## src/rtl/if_stage.sv

```systemverilog
// Instruction-fetch stage: owns the PC, reads inst_memory combinationally and
// registers the fetched word, its PC and PC+4 into the IF/ID pipeline register.
module if_stage #(
  parameter logic [31:0] RESET_PC  = 32'h0000_0000,
  parameter logic [31:0] NOP_INSTR = 32'h0000_0013
) (
  input  logic        clk,
  input  logic        rst,
  output logic [31:0] pc_out,
  input  logic [31:0] instr_word,
  input  logic        stall,
  input  logic        redirect_valid,
  input  logic [31:0] redirect_pc,
  output logic        if_id_valid,
  output logic [31:0] if_id_pc,
  output logic [31:0] if_id_pc_plus4,
  output logic [31:0] if_id_instr,
  output logic        fetch_fault,
  output logic [31:0] fetch_count,
  output logic [1:0]  state_dbg
);

  typedef enum logic [1:0] {
    BOOT    = 2'd0,
    RUN     = 2'd1,
    FAULT   = 2'd2,
    ILLEGAL = 2'd3
  } state_e;

  state_e      state_q, state_d;
  logic [31:0] pc_q, pc_d;
  logic        valid_q, valid_d;
  logic [31:0] ifpc_q, ifpc_d;
  logic [31:0] plus4_q, plus4_d;
  logic [31:0] instr_q, instr_d;
  logic        fault_q, fault_d;
  logic [31:0] count_q, count_d;
  logic [31:0] pc_inc;

  assign pc_inc = pc_q + 32'd4;

  // Handshake: IF/ID offers (if_id_valid) and decode accepts unless stall is
  // high; a stalled register and PC hold until stall drops. Redirects win.
  always_comb begin
    state_d = state_q;
    pc_d    = pc_q;
    valid_d = valid_q;
    ifpc_d  = ifpc_q;
    plus4_d = plus4_q;
    instr_d = instr_q;
    fault_d = fault_q;
    count_d = count_q;
    case (state_q)
      BOOT: state_d = RUN;
      RUN: begin
        if (redirect_valid && (redirect_pc[1:0] != 2'b00)) begin
          state_d = FAULT;
          fault_d = 1'b1;
          valid_d = 1'b0;
          instr_d = NOP_INSTR;
        end else if (redirect_valid) begin
          pc_d    = redirect_pc;
          valid_d = 1'b0;
          instr_d = NOP_INSTR;
        end else if (!stall) begin
          ifpc_d  = pc_q;
          plus4_d = pc_inc;
          instr_d = instr_word;
          valid_d = 1'b1;
          pc_d    = pc_inc;
          count_d = count_q + 32'd1;
        end
      end
      FAULT: begin
        valid_d = 1'b0;
        fault_d = 1'b1;
      end
      default: state_d = BOOT;
    endcase
  end

  always_ff @(posedge clk or posedge rst) begin
    if (rst) begin
      state_q <= BOOT;
      pc_q    <= RESET_PC;
      valid_q <= 1'b0;
      ifpc_q  <= 32'd0;
      plus4_q <= 32'd0;
      instr_q <= NOP_INSTR;
      fault_q <= 1'b0;
      count_q <= 32'd0;
    end else begin
      state_q <= state_d;
      pc_q    <= pc_d;
      valid_q <= valid_d;
      ifpc_q  <= ifpc_d;
      plus4_q <= plus4_d;
      instr_q <= instr_d;
      fault_q <= fault_d;
      count_q <= count_d;
    end
  end

  assign pc_out         = pc_q;
  assign if_id_valid    = valid_q;
  assign if_id_pc       = ifpc_q;
  assign if_id_pc_plus4 = plus4_q;
  assign if_id_instr    = instr_q;
  assign fetch_fault    = fault_q;
  assign fetch_count    = count_q;
  assign state_dbg      = state_q;

endmodule

```

## config.mk

```make
export PLATFORM = ihp-sg13g2
export DESIGN_NAME = if_stage
export DESIGN_NICKNAME = d
export VERILOG_FILES = /design/src/rtl/if_stage.sv
export SDC_FILE = /design/constraint.sdc
export NUM_CORES = 1
export LEC_CHECK = 0
export ABC_AREA = 0
export CAP_MARGIN = 10
export CORE_MARGIN = 17
export CORE_UTILIZATION = 40
export DETAILED_ROUTE_END_ITERATION = 8
export DONT_BUFFER_PORTS = 1
export MAX_ROUTING_LAYER = Metal4
export PLACE_DENSITY_LB_ADDON = 0.1
export SYNTH_ARGS = -nofsm -noshare
export SYNTH_HDL_FRONTEND = slang
export SYNTH_SLANG_ARGS = --single-unit
```

## constraint.sdc

```tcl
create_clock -name clk -period 3.1 [get_ports clk]
set_input_delay 0.155 -clock clk [delete_from_list [all_inputs] [get_ports clk]]
set_output_delay 0.155 -clock clk [all_outputs]
set_load 0.01 [all_outputs]
```

* Word-level counts from Yosys, hierarchy flattened
Cells that the tools add are included.
** Operators by class
- Add/subtract/negate cells :: 2
- Multipliers :: 0
- Divide/modulo/power cells :: 0
- Order comparisons :: 0
- Eq/ne operators :: 6
- Shifts and indexed selects :: 0
- Multiplexer cells :: 13
- Bitwise gates (word level) :: 4
- Reduce and logical (&&, ||, !) cells :: 10
** Operators by type and width (count)
- two-way mux 32 bit :: 5
- adder 32 x 1 -> 32 bit, second input constant :: 1
- adder 32 x 3 -> 32 bit, second input constant :: 1
- AND reduction 2 bit :: 4
- case mux 2 bit (3 select lines) :: 1
- two-way mux 1 bit :: 4
- inequality test 4 bit, second input constant :: 1
- inverter 1 bit :: 4
- case mux 1 bit (2 select lines) :: 2
- AND reduction 4 bit :: 1
- nonzero test 2 bit :: 2
- inequality test 3 x 1 -> 1 bit, second input constant :: 1
- AND reduction 3 bit :: 1
- equality test 2 x 1 -> 1 bit, second input constant :: 1
- equality test 2 bit, second input constant :: 1
- zero test 2 bit :: 1
- two-way mux 2 bit :: 1
- inequality test 2 x 1 -> 1 bit, second input constant :: 1
- inequality test 2 bit, second input constant :: 1
- logical AND 1 bit :: 1
** Word-level totals
- Register bits :: 164
- Bits in latches :: 0
- Bits in writable memories :: 0
- Memory bits (read-only) :: 0
- Input bits :: 68
- Output and inout port bits :: 164
- Logic and storage cells :: 43
- Memories kept :: 0

* Longest topological paths before layout
Gate-level depths: netlist of run 1.
- Word-level depth :: 4
- Mapped depth :: 8
- Depth with buffers taken out :: 5

* Worst setup path after synthesis of run 1
Ideal clock, no wire load.
- Path kind :: register -> register
- From :: reg pc_q[4] (netlist: pc_out[4])
- To :: reg pc_q[25] (netlist: pc_out[25])
- Arrival :: 1.276 ns
- Required time :: 2.962 ns
- Slack :: 1.686 ns
- Stages on the path, launching flop included :: 9
- Buffers on the path :: 3
- Period minus slack after synthesis :: 1.414 ns
- Cells stage by stage :: dfrbpq_1 -> buf_16 -> nand4_1 -> buf_4 -> nor4_2 -> buf_8 -> and3_1 -> o21ai_1 -> a221oi_1
** Between the ends
- Word-level cells in the longest chain between the ends :: 3
** RTL lines
- start, declared :: RTL line 31 : logic [31:0] pc_q, pc_d;
- start signal, assigned :: RTL line 94 : pc_q <= pc_d;
- adder 32 x 3 -> 32 bit :: RTL line 40 : assign pc_inc = pc_q + 32'd4;
- two-way mux 32 bit :: RTL line 65 : end else if (!stall) begin
- two-way mux 32 bit :: RTL line 61 : end else if (redirect_valid) begin
Every way passes these cells. The select of a mux whose other input is x is not followed.
A chain may end at the register's enable or synchronous reset.

* Worst setup path after layout of run 1
Ends and elaborated chain as after synthesis.

==> results of run 1 <==
-- routing by layer --
layer,up-vias,GRT usage,wire [µm]
Metal1,2882,-,-
Metal2,2720,0.2045,16190
Metal3,74,0.1452,14980
Metal4,0,0,384
Metal5,-,-,0
-- cell type report --
type / count / area, µm² / share of cell area
multi-input cells: 453 / 4797 / 0.2959
clock inverters: 2 / 10.89 / 0.0006715
repair buffers: 146 / 1695 / 0.1045
inverters: 49 / 268.5 / 0.01656
clock buffers: 49 / 1504 / 0.09278
flip-flops and latches: 162 / 7936 / 0.4895
-- cell usage in the layout, fill, tap and decap left out, types with 2 or more instances in the layout --
master / count
and2_1: 18
inv_1: 50
and3_1: 6
dlygate4sd3_1: 70
nor3_1: 12
or3_1: 6
nand2b_1: 12
a21oi_1: 14
dfrbpq_1: 162
xnor2_1: 42
xor2_1: 14
buf_1: 76
o21ai_1: 56
or2_1: 5
nor2_1: 37
a221oi_1: 7
nand4_1: 22
buf_8: 33
mux2_1: 27
buf_16: 16
a22oi_1: 36
nand3_1: 46
and4_1: 5
nand3b_1: 2
a21o_1: 15
nand2_1: 63
-- worst max-delay path by stage --
stage               slack [ns]                        endpoint  cells past startpoint
finish                    0.68          pc_out[25]$_DFFE_PP0P_                      8
global route              0.45          pc_out[25]$_DFFE_PP0P_                      8
CTS                       0.70          pc_out[25]$_DFFE_PP0P_                      8
detailed placement        1.03  if_id_pc_plus4[27]$_DFFE_PP0P_                      7
global placement          1.07  if_id_pc_plus4[27]$_DFFE_PP0P_                      7
floorplan                 1.33      fetch_count[0]$_DFFE_PP0P_                      1
-- registers in the layout, summed over array words and instances, names as in the netlist --
register and cells:
if_id_pc_plus4 30, state_dbg 2, fetch_fault 1, if_id_pc 32, fetch_count 32, pc_out 32, if_id_valid 1, if_id_instr 32
-- worst min-delay path, delay by kind of cell --
| family | cells | cell delay, ns |
|---|---|---|
| simple gates | 2 | 0.08 |
| mux | 1 | 0.10 |
-- cell families (layout without fill, tap and decap cells) --
kind of cell | count (synthesis) | in the layout | synth area share
mux | 28 | 28 | 0.03689
simple gates | 241 | 241 | 0.1560
compound gates | 128 | 128 | 0.09534
buf+inv | 113 | 246 | 0.07877
flops | 162 | 162 | 0.5742
xor+xnor | 56 | 56 | 0.05881
-- cells in the mapped netlist, drive strengths merged, types with 18 or more instances --
cell	n	area (µm²)
mux2	28	509.8
nand2	64	468.1
xnor2	42	609.6
and2	18	163.3
o21ai	56	508.0
inv	49	266.7
nand4	22	239.5
buf	64	821.9
a22oi	36	390.5
nor2	37	268.5
nand3	46	417.3
dfrbpq	162	7936
-- power breakdown --
| part | internal [mW] | total, mW | switching [mW] |
|---|---|---|---|
| clock | 1.53 | 2.21 | 0.679 |
| combinational | 0.474 | 1.01 | 0.536 |
| sequential | 3.79 | 4.42 | 0.626 |
-- metrics by stage --
step | area [µm²] | hold slack, ns | total power, mW
after floorplan | 13820 | 0.2363 | 5.123
after global placement | 13550 | 0.2415 | 5.364
after detailed placement | 13550 | 0.2442 | 5.394
after CTS | 16200 | 0.0004953 | 7.705
after global routing | 16210 | 0.004753 | 7.988
final | 16210 | 0.01363 | 7.641
-- what timing repair did --
action | in CTS | in global routing
endpoints found under the hold margin | 66 | 1
hold buffers | 69 | 1
gates resized for setup | 0 | 0
setup buffers | 0 | 0
==> impl_metrics.json, run 1 <==
{
  "status": "finished with violations",
  "failed_checks": "max-fanout violations",
  "report.final.slew_viol_count": 0,
  "crit_fanout": 8,
  "drv_fanout": 1,
  "insertion_delay_ns": 0.37,
  "drtPass1Iterations": 4,
  "utilization": 0.4822,
  "critPathArrivalTime_ns": 2.67,
  "r2r_slack_ns": 0.68,
  "die-area_um2": 48350,
  "hold_end": "pc_out[15]$_DFFE_PP0P_",
  "slew-limit-headroom": 0.8222,
  "post_drt_wl_per_cell_um": 36.65,
  "crit_buf_inv": 3,
  "timing.rr.start": "pc_out[4]$_DFFE_PP0P_",
  "fin_crit_ns": 2.425,
  "rsz0062_at_grt": "false",
  "num_rows": 48,
  "nFillCells": 1891,
  "grt_pass1_wl_um": 46760,
  "drtAntennaViolNets": 0,
  "hp-start": "redirect_valid",
  "dp.cells": 740,
  "holdPathStages": 3,
  "core_um2": 33620,
  "synth.cell_area_um2": 13820,
  "synth.avg_cell_area_um2": 18.99,
  "ios": 232,
  "vias": 5676,
  "htreeDepth": 5,
  "slowest_stage": "nand4_1",
  "power_density_nw_per_um2": 471.3,
  "clkSinkCount": 162,
  "drv_cap": 0,
  "post-dp-hpwl_um": 24350,
  "ir_drop_v": 0.01091,
  "synth_ff_type": "dfrbpq_1",
  "power_leakage_nw": 1204,
  "synth_nets": 796,
  "wirelength_um": 31560,
  "synth.distinct_cells": 35,
  "max_freq_mhz": 412.4,
  "path_cells": "nand4_1 -> nor4_2 -> buf_1 -> buf_1 -> and3_1 -> o21ai_1 -> a221oi_1 -> dlygate4sd3_1",
  "die_h_um": 219.9,
  "clkTransAtPathRegs_ns": 0.03,
  "slowest_delay_ns": 0.44,
  "antenna_found_initial": 0,
  "grt_overflow_total": 0,
  "finalWorstSetupSlack_ns": 0.6751,
  "synth_cells": 728,
  "grt_start_max_net_pins": 20,
  "skew_ns": 0.004348,
  "grt_pass1_vias": 5963,
  "crit_path_start_kind": "register",
  "antennaDiodeCount": 0,
  "final_cell_count_no_fill": 861,
  "yosysWarnings": 1,
  "crit_path_frequent_cell": "buf_1",
  "ys_seq_elements": 162,
  "worst-endpoint-required_ns": 3.34,
  "timing.final.crit_share": 0.7822,
  "gp_congestion": 0.7342,
  "initial_utilization": 0.4112,
  "reg2reg_depth": 8,
  "min_path_type": "input pin to register",
  "grt_usage": 0.1190,
  "tightest_slew_ns": 0.4457,
  "cts_buffer_depth": 3,
  "root_buffer": "buf_8",
  "drive_gt1_frac": 0.06388,
  "nNetsFinal": 929,
  "hold_viol_final": 0,
  "numCtsBuffers": 49,
  "die_w_um": 219.9,
  "tns_ns": 0,
  "area_growth_pct": 17.29,
  "viasPerCell": 6.592,
  "end_kind": "register",
  "drtIter0Drc": 262,
  "cts_tree": "built",
  "setup_viol": 0,
  "crit_path_start": "pc_out[4]$_DFFE_PP0P_",
  "crit_family": "simple AND/OR/NAND/NOR gates",
  "critPathKind": "register to register",
  "dp_slack_ns": 1.033,
  "yosysSeqAreaShare": 0.5742,
  "drc": 0,
  "io_buffer_count": 0,
  "rr_endpoint": "pc_out[25]$_DFFE_PP0P_",
  "nWellTaps": 0
}
Note: power is estimated with default switching activity, not from simulation.
==> inputs of run 2 (changes only) <==
- clock period: 3.1 -> 2 ns (I/O delays scaled with it)
==> run 2 against run 1 <==
  * The flow still finishes with violations (max-fanout violations)
  * Hold slack better by 0.028 ns
  * Routed wire length up 2.7%
  * Utilization up 1.1 points
  * Critical path depth down 1
  * Register-to-register slack worse by 0.54 ns
  * Sequential cell count unchanged
  * Maximum frequency up 30%
  * Sequential share of layout area down 1.1 points
  * First-iteration DRC count up 7.3%
  * Die area unchanged
  * Critical endpoint is now pc_out[17]$_DFFE_PP0P_
  * Largest power group unchanged
==> impl_metrics.json, run 2 (same netlist as run 1, synthesis figures left out) <==
{
  "status": "finished with violations",
  "failed_checks": "max-fanout violations",
  "slowest_stage": "dlygate4sd3_1",
  "path_cells": "nand4_1 -> buf_4 -> nor2_1 -> nand3_1 -> mux2_1 -> a221oi_1 -> dlygate4sd3_1",
  "post-dp-hpwl_um": 24760,
  "viasPerCell": 6.499,
  "io_buffer_count": 0,
  "crit_path_start_kind": "register",
  "ir_drop_v": 0.006412,
  "wl_metal2_um": 16390,
  "insertion_delay_ns": 0.37,
  "worst-endpoint-required_ns": 2.25,
  "timing.final.crit_share": 0.9340,
  "slew-limit-headroom": 0.8716,
  "nWellTaps": 0,
  "vias": 5758,
  "drc": 0,
  "max_freq_mhz": 535.3,
  "die_h_um": 219.9,
  "cts_buffer_depth": 3,
  "drive_gt1_frac": 0.08804,
  "numCtsBuffers": 49,
  "antenna_found_initial": 0,
  "antennaDiodeCount": 0,
  "grt_pass1_wl_um": 47700,
  "wirelength_um": 32410,
  "post_drt_wl_per_cell_um": 36.58,
  "htreeDepth": 5,
  "grt_usage": 0.1223,
  "crit_buf_inv": 2,
  "grt_start_max_net_pins": 17,
  "critPathArrivalTime_ns": 2.12,
  "grt_pass1_vias": 6146,
  "tightest_slew_ns": 0.3220,
  "die-area_um2": 48350,
  "setup_viol": 0,
  "core_um2": 33620,
  "drtAntennaViolNets": 0,
  "nNetsFinal": 954,
  "end_kind": "register",
  "hold_viol_final": 0,
  "report.final.slew_viol_count": 0,
  "critPathKind": "register to register",
  "drtIter0Drc": 281,
  "power_density_nw_per_um2": 724.0,
  "layout_common_cells": "dfrbpq_1, dlygate4sd3_1, buf_1",
  "num_rows": 48,
  "die_w_um": 219.9,
  "min_path_type": "input pin to register",
  "wl_metal3_um": 15340,
  "wl_metal4_um": 687,
  "skew_ns": 0.005915,
  "power_leakage_nw": 1186,
  "ios": 232,
  "tns_ns": 0,
  "initial_utilization": 0.4112,
  "final_area_um2": 16580,
  "clkSinkCount": 162,
  "clkTransAtPathRegs_ns": 0.03,
  "drv_cap": 0,
  "drtPass1Iterations": 5,
  "fin_crit_ns": 1.868,
  "area_growth_pct": 19.98,
  "crit_fanout": 7,
  "crit_family": "simple AND/OR/NAND/NOR gates",
  "slowest_delay_ns": 0.41,
  "rsz0062_at_grt": "true",
  "drv_fanout": 1,
  "regArea_um2": 7943,
  "cts_tree": "built",
  "root_buffer": "buf_8",
  "nFillCells": 1874,
  "grt_overflow_total": 0,
  "gp_congestion": 0.7328,
  "place_area_um2": 13770,
  "final_common_cell": "dfrbpq_1",
  "multi_input_area_um2": 4805
}
-- run 2: layout make-up --
type                       instances  area share
clock buffer                      49     0.09070
sequential                       162      0.4790
timing repair buffer             171      0.1237
multi-input combinational        453      0.2897
inverter                          49     0.01619
clock inverter                     2   0.0006565
-- run 2: path summary, 6_finish.rpt --
kind,startpoint,end,slack [ns],cells past startpoint
max in group asynchronous,rst,pc_out[15]$_DFFE_PP0P_,1.35,4
min in group asynchronous,rst,fetch_count[18]$_DFFE_PP0P_,0.08,2
worst min register to register,if_id_instr[4]$_DFFE_PP1P_,if_id_instr[4]$_DFFE_PP1P_,0.29,2
worst max register to register,pc_out[2]$_DFFE_PP0P_,pc_out[17]$_DFFE_PP0P_,0.13,7
worst min-delay path,stall,fetch_count[3]$_DFFE_PP0P_,0.04,3
worst max-delay path,pc_out[2]$_DFFE_PP0P_,pc_out[17]$_DFFE_PP0P_,0.13,7
-- run 2: worst min-delay path: stages --
cell	delay, ns
nor2_1	0.08
nand4_1	0.12
xnor2_1	0.07
-- run 2: power breakdown --
group          switching, mW  internal, mW
Clock                   1.07          2.37
Sequential             0.910          5.89
Combinational          0.929         0.836
Total                   2.91          9.10
-- run 2: repair_timing --
action / 4_1_cts / 5_1_grt
hold endpoints to repair: 63 / 0
setup buffers: 0 / 2
endpoints found under the setup margin: 0 / 8
gates resized for setup: 0 / 6
hold buffers: 77 / 0
-- run 2: per-stage QoR --
stage / util / power, mW / hold slack, ns / setup slack [ns] / cells
final: 0.4933 / 12.01 / 0.04180 / 0.1320 / 886
after global routing: 0.4933 / 12.54 / 0.05216 / -0.008867 / 886
after CTS: 0.4920 / 12.08 / 0.03322 / 0.01250 / 884
after detailed placement: 0.4095 / 8.429 / 0.1866 / 0.3354 / 756
after global placement: 0.4095 / 8.379 / 0.1858 / 0.3884 / 756
after floorplan: - / 7.941 / 0.1813 / 0.2878 / 728
-- run 2: metal layers --
metal,GRT usage,share of wire
Metal4,0.002272,0.021
Metal2,0.2072,0.51
Metal3,0.1497,0.47
Metal5,-,0
==> inputs of run 3 (changes only) <==
- CORE_ASPECT_RATIO: unset -> 1.5
==> run 3 against run 2 <==
  * The run still ends with max-fanout violations unresolved
  * Die area is 0.54% higher
  * Clock skew hardly changed
  * Maximum frequency is 2.6% higher
==> impl_metrics.json, run 3 (same netlist as run 1, synthesis figures left out) <==
{
  "timing.rr.start": "state_dbg[0]$_DFFE_PP0P_",
  "slowest_delay_ns": 0.39,
  "slowest_stage": "dlygate4sd3_1",
  "drtPass1Iterations": 4,
  "clkPwrFrac": 0.289,
  "power_leakage_nw": 1196,
  "final_common_cell": "dfrbpq_1",
  "setup_viol": 0,
  "tns_ns": 0,
  "htreeDepth": 5,
  "drtIter0Drc": 256,
  "max_freq_mhz": 549.1,
  "layout_common_cells": "dfrbpq_1, buf_1, dlygate4sd3_1",
  "grt_start_max_net_pins": 17,
  "crit_family": "buffers and inverters",
  "place_area_um2": 13690,
  "area_growth_pct": 19.10,
  "r2r_slack_ns": 0.18,
  "nWellTaps": 0,
  "critPathKind": "register to register",
  "cts_tree": "built",
  "comb_power_share": 0.145,
  "reg2reg_depth": 6,
  "nFillCells": 1896,
  "worst-endpoint-required_ns": 2.25,
  "ios": 232,
  "initial_utilization": 0.4099,
  "hold_end": "pc_out[21]$_DFFE_PP0P_",
  "report.final.slew_viol_count": 0,
  "drc": 0,
  "grt_pass1_vias": 5947,
  "end_kind": "register",
  "core_um2": 33720,
  "ir_drop_v": 0.006077,
  "viasPerCell": 6.523,
  "hold_viol_final": 0,
  "skew_ns": 0.006344,
  "final_area_um2": 16460,
  "crit_path_start_kind": "register",
  "slew-limit-headroom": 0.8076,
  "rr_endpoint": "pc_out[17]$_DFFE_PP0P_",
  "timing.final.crit_share": 0.9105,
  "antenna_found_initial": 0,
  "crit_path_frequent_cell": "buf_1",
  "tightest_slew_ns": 0.4823,
  "power_density_nw_per_um2": 727.0,
  "swShare": 0.2444,
  "status": "finished with violations",
  "fin_crit_ns": 1.821,
  "hp-start": "redirect_valid",
  "crit_buf_inv": 3,
  "drive_gt1_frac": 0.07692,
  "grt_usage": 0.1224,
  "drtAntennaViolNets": 0,
  "drv_cap": 0,
  "crit_fanout": 8,
  "numCtsBuffers": 49,
  "insertion_delay_ns": 0.37,
  "drv_fanout": 1,
  "vias": 5766,
  "die_w_um": 185.8,
  "holdPathStages": 3,
  "post_drt_wl_per_cell_um": 37.34,
  "failed_checks": "max-fanout violations",
  "die_h_um": 261.7,
  "rsz0062_at_grt": "false",
  "power_switching_mw": 2.925,
  "wirelength_um": 33010,
  "critPathArrivalTime_ns": 2.07,
  "antennaDiodeCount": 0,
  "cts_buffer_depth": 3,
  "gp_congestion": 0.7160,
  "grt_pass1_wl_um": 48020,
  "post-dp-hpwl_um": 25290,
  "path_cells": "nor2b_2 -> buf_1 -> nand2_2 -> buf_1 -> a221oi_1 -> dlygate4sd3_1",
  "num_rows": 59,
  "grt_overflow_total": 0,
  "p_int_mw": 9.042,
  "io_buffer_count": 0,
  "clkSinkCount": 162,
  "clkTransAtPathRegs_ns": 0.03,
  "nNetsFinal": 952,
  "seq_power_share": 0.566,
  "root_buffer": "buf_8",
  "min_path_type": "input pin to register",
  "die-area_um2": 48610
}
-- run 3: final cells by class --
cell class,instances,area (µm²),share of cell area
inverters,49,268.5,0.01631
flip-flops and latches,162,7936,0.4821
clock buffers,49,1504,0.09137
clock inverters,2,10.89,0.0006613
multi-input cells,453,4805,0.2919
repair buffers,169,1938,0.1177
-- run 3: how the worst max path moves through the flow --
stage          slack (ns)  depth (start not counted)                     start                        endpoint
2_1_floorplan        0.29                          1                       rst      fetch_count[0]$_DFFE_PP0P_
3_3_place_gp         0.32                          5    pc_out[16]$_DFFE_PP0P_          pc_out[21]$_DFFE_PP0P_
3_5_place_dp         0.32                          6    pc_out[16]$_DFFE_PP0P_  if_id_pc_plus4[28]$_DFFE_PP0P_
4_1_cts              0.08                          6  state_dbg[0]$_DFFE_PP0P_          pc_out[17]$_DFFE_PP0P_
5_1_grt              0.04                          7  state_dbg[0]$_DFFE_PP0P_          pc_out[16]$_DFFE_PP0P_
6_report             0.18                          6  state_dbg[0]$_DFFE_PP0P_          pc_out[17]$_DFFE_PP0P_
-- run 3: worst min-delay path: stages --
cell,delay (ns)
nand3_1,0.08
nor2_1,0.05
nor3_1,0.09
-- run 3: what timing repair did --
| action | 4_1_cts | 5_1_grt |
|---|---|---|
| setup buffers | 0 | 2 |
| resized for setup | 0 | 2 |
| hold buffers | 75 | 0 |
| endpoints found under the hold margin | 64 | 0 |
| setup endpoints to repair | 0 | 3 |
-- run 3: stage by stage --
| stage | utilization | hold WS [ns] | worst slack, ns | total power, mW | std cells |
|---|---|---|---|---|---|
| 2_1_floorplan | - | 0.1813 | 0.2878 | 7.941 | 728 |
| 3_3_place_gp | 0.4060 | 0.1850 | 0.3186 | 8.385 | 755 |
| 3_5_place_dp | 0.4060 | 0.1877 | 0.3213 | 8.429 | 755 |
| 4_1_cts | 0.4873 | 0.005557 | 0.07966 | 12.05 | 881 |
| 5_1_grt | 0.4882 | 0.03240 | 0.03706 | 12.48 | 884 |
| 6_report | 0.4882 | 0.02135 | 0.1790 | 11.97 | 884 |
-- run 3: routing by layer --
| metal | track usage | vias up | routed length (µm) |
|---|---|---|---|
| Metal1 | - | 2923 | - |
| Metal2 | 0.2250 | 2732 | 17650 |
| Metal3 | 0.1381 | 111 | 14700 |
| Metal4 | 0.0002674 | 0 | 659 |
| Metal5 | - | - | 0 |
-- run 3: power groups by stage --
stage	combinational (mW)	sequential [mW]	clock [mW]
after floorplan	1.44	6.50	0
after global placement	1.53	6.85	0
after detailed placement	1.58	6.85	0
after CTS	1.73	6.83	3.49
after global routing	1.93	6.92	3.62
final	1.74	6.78	3.45
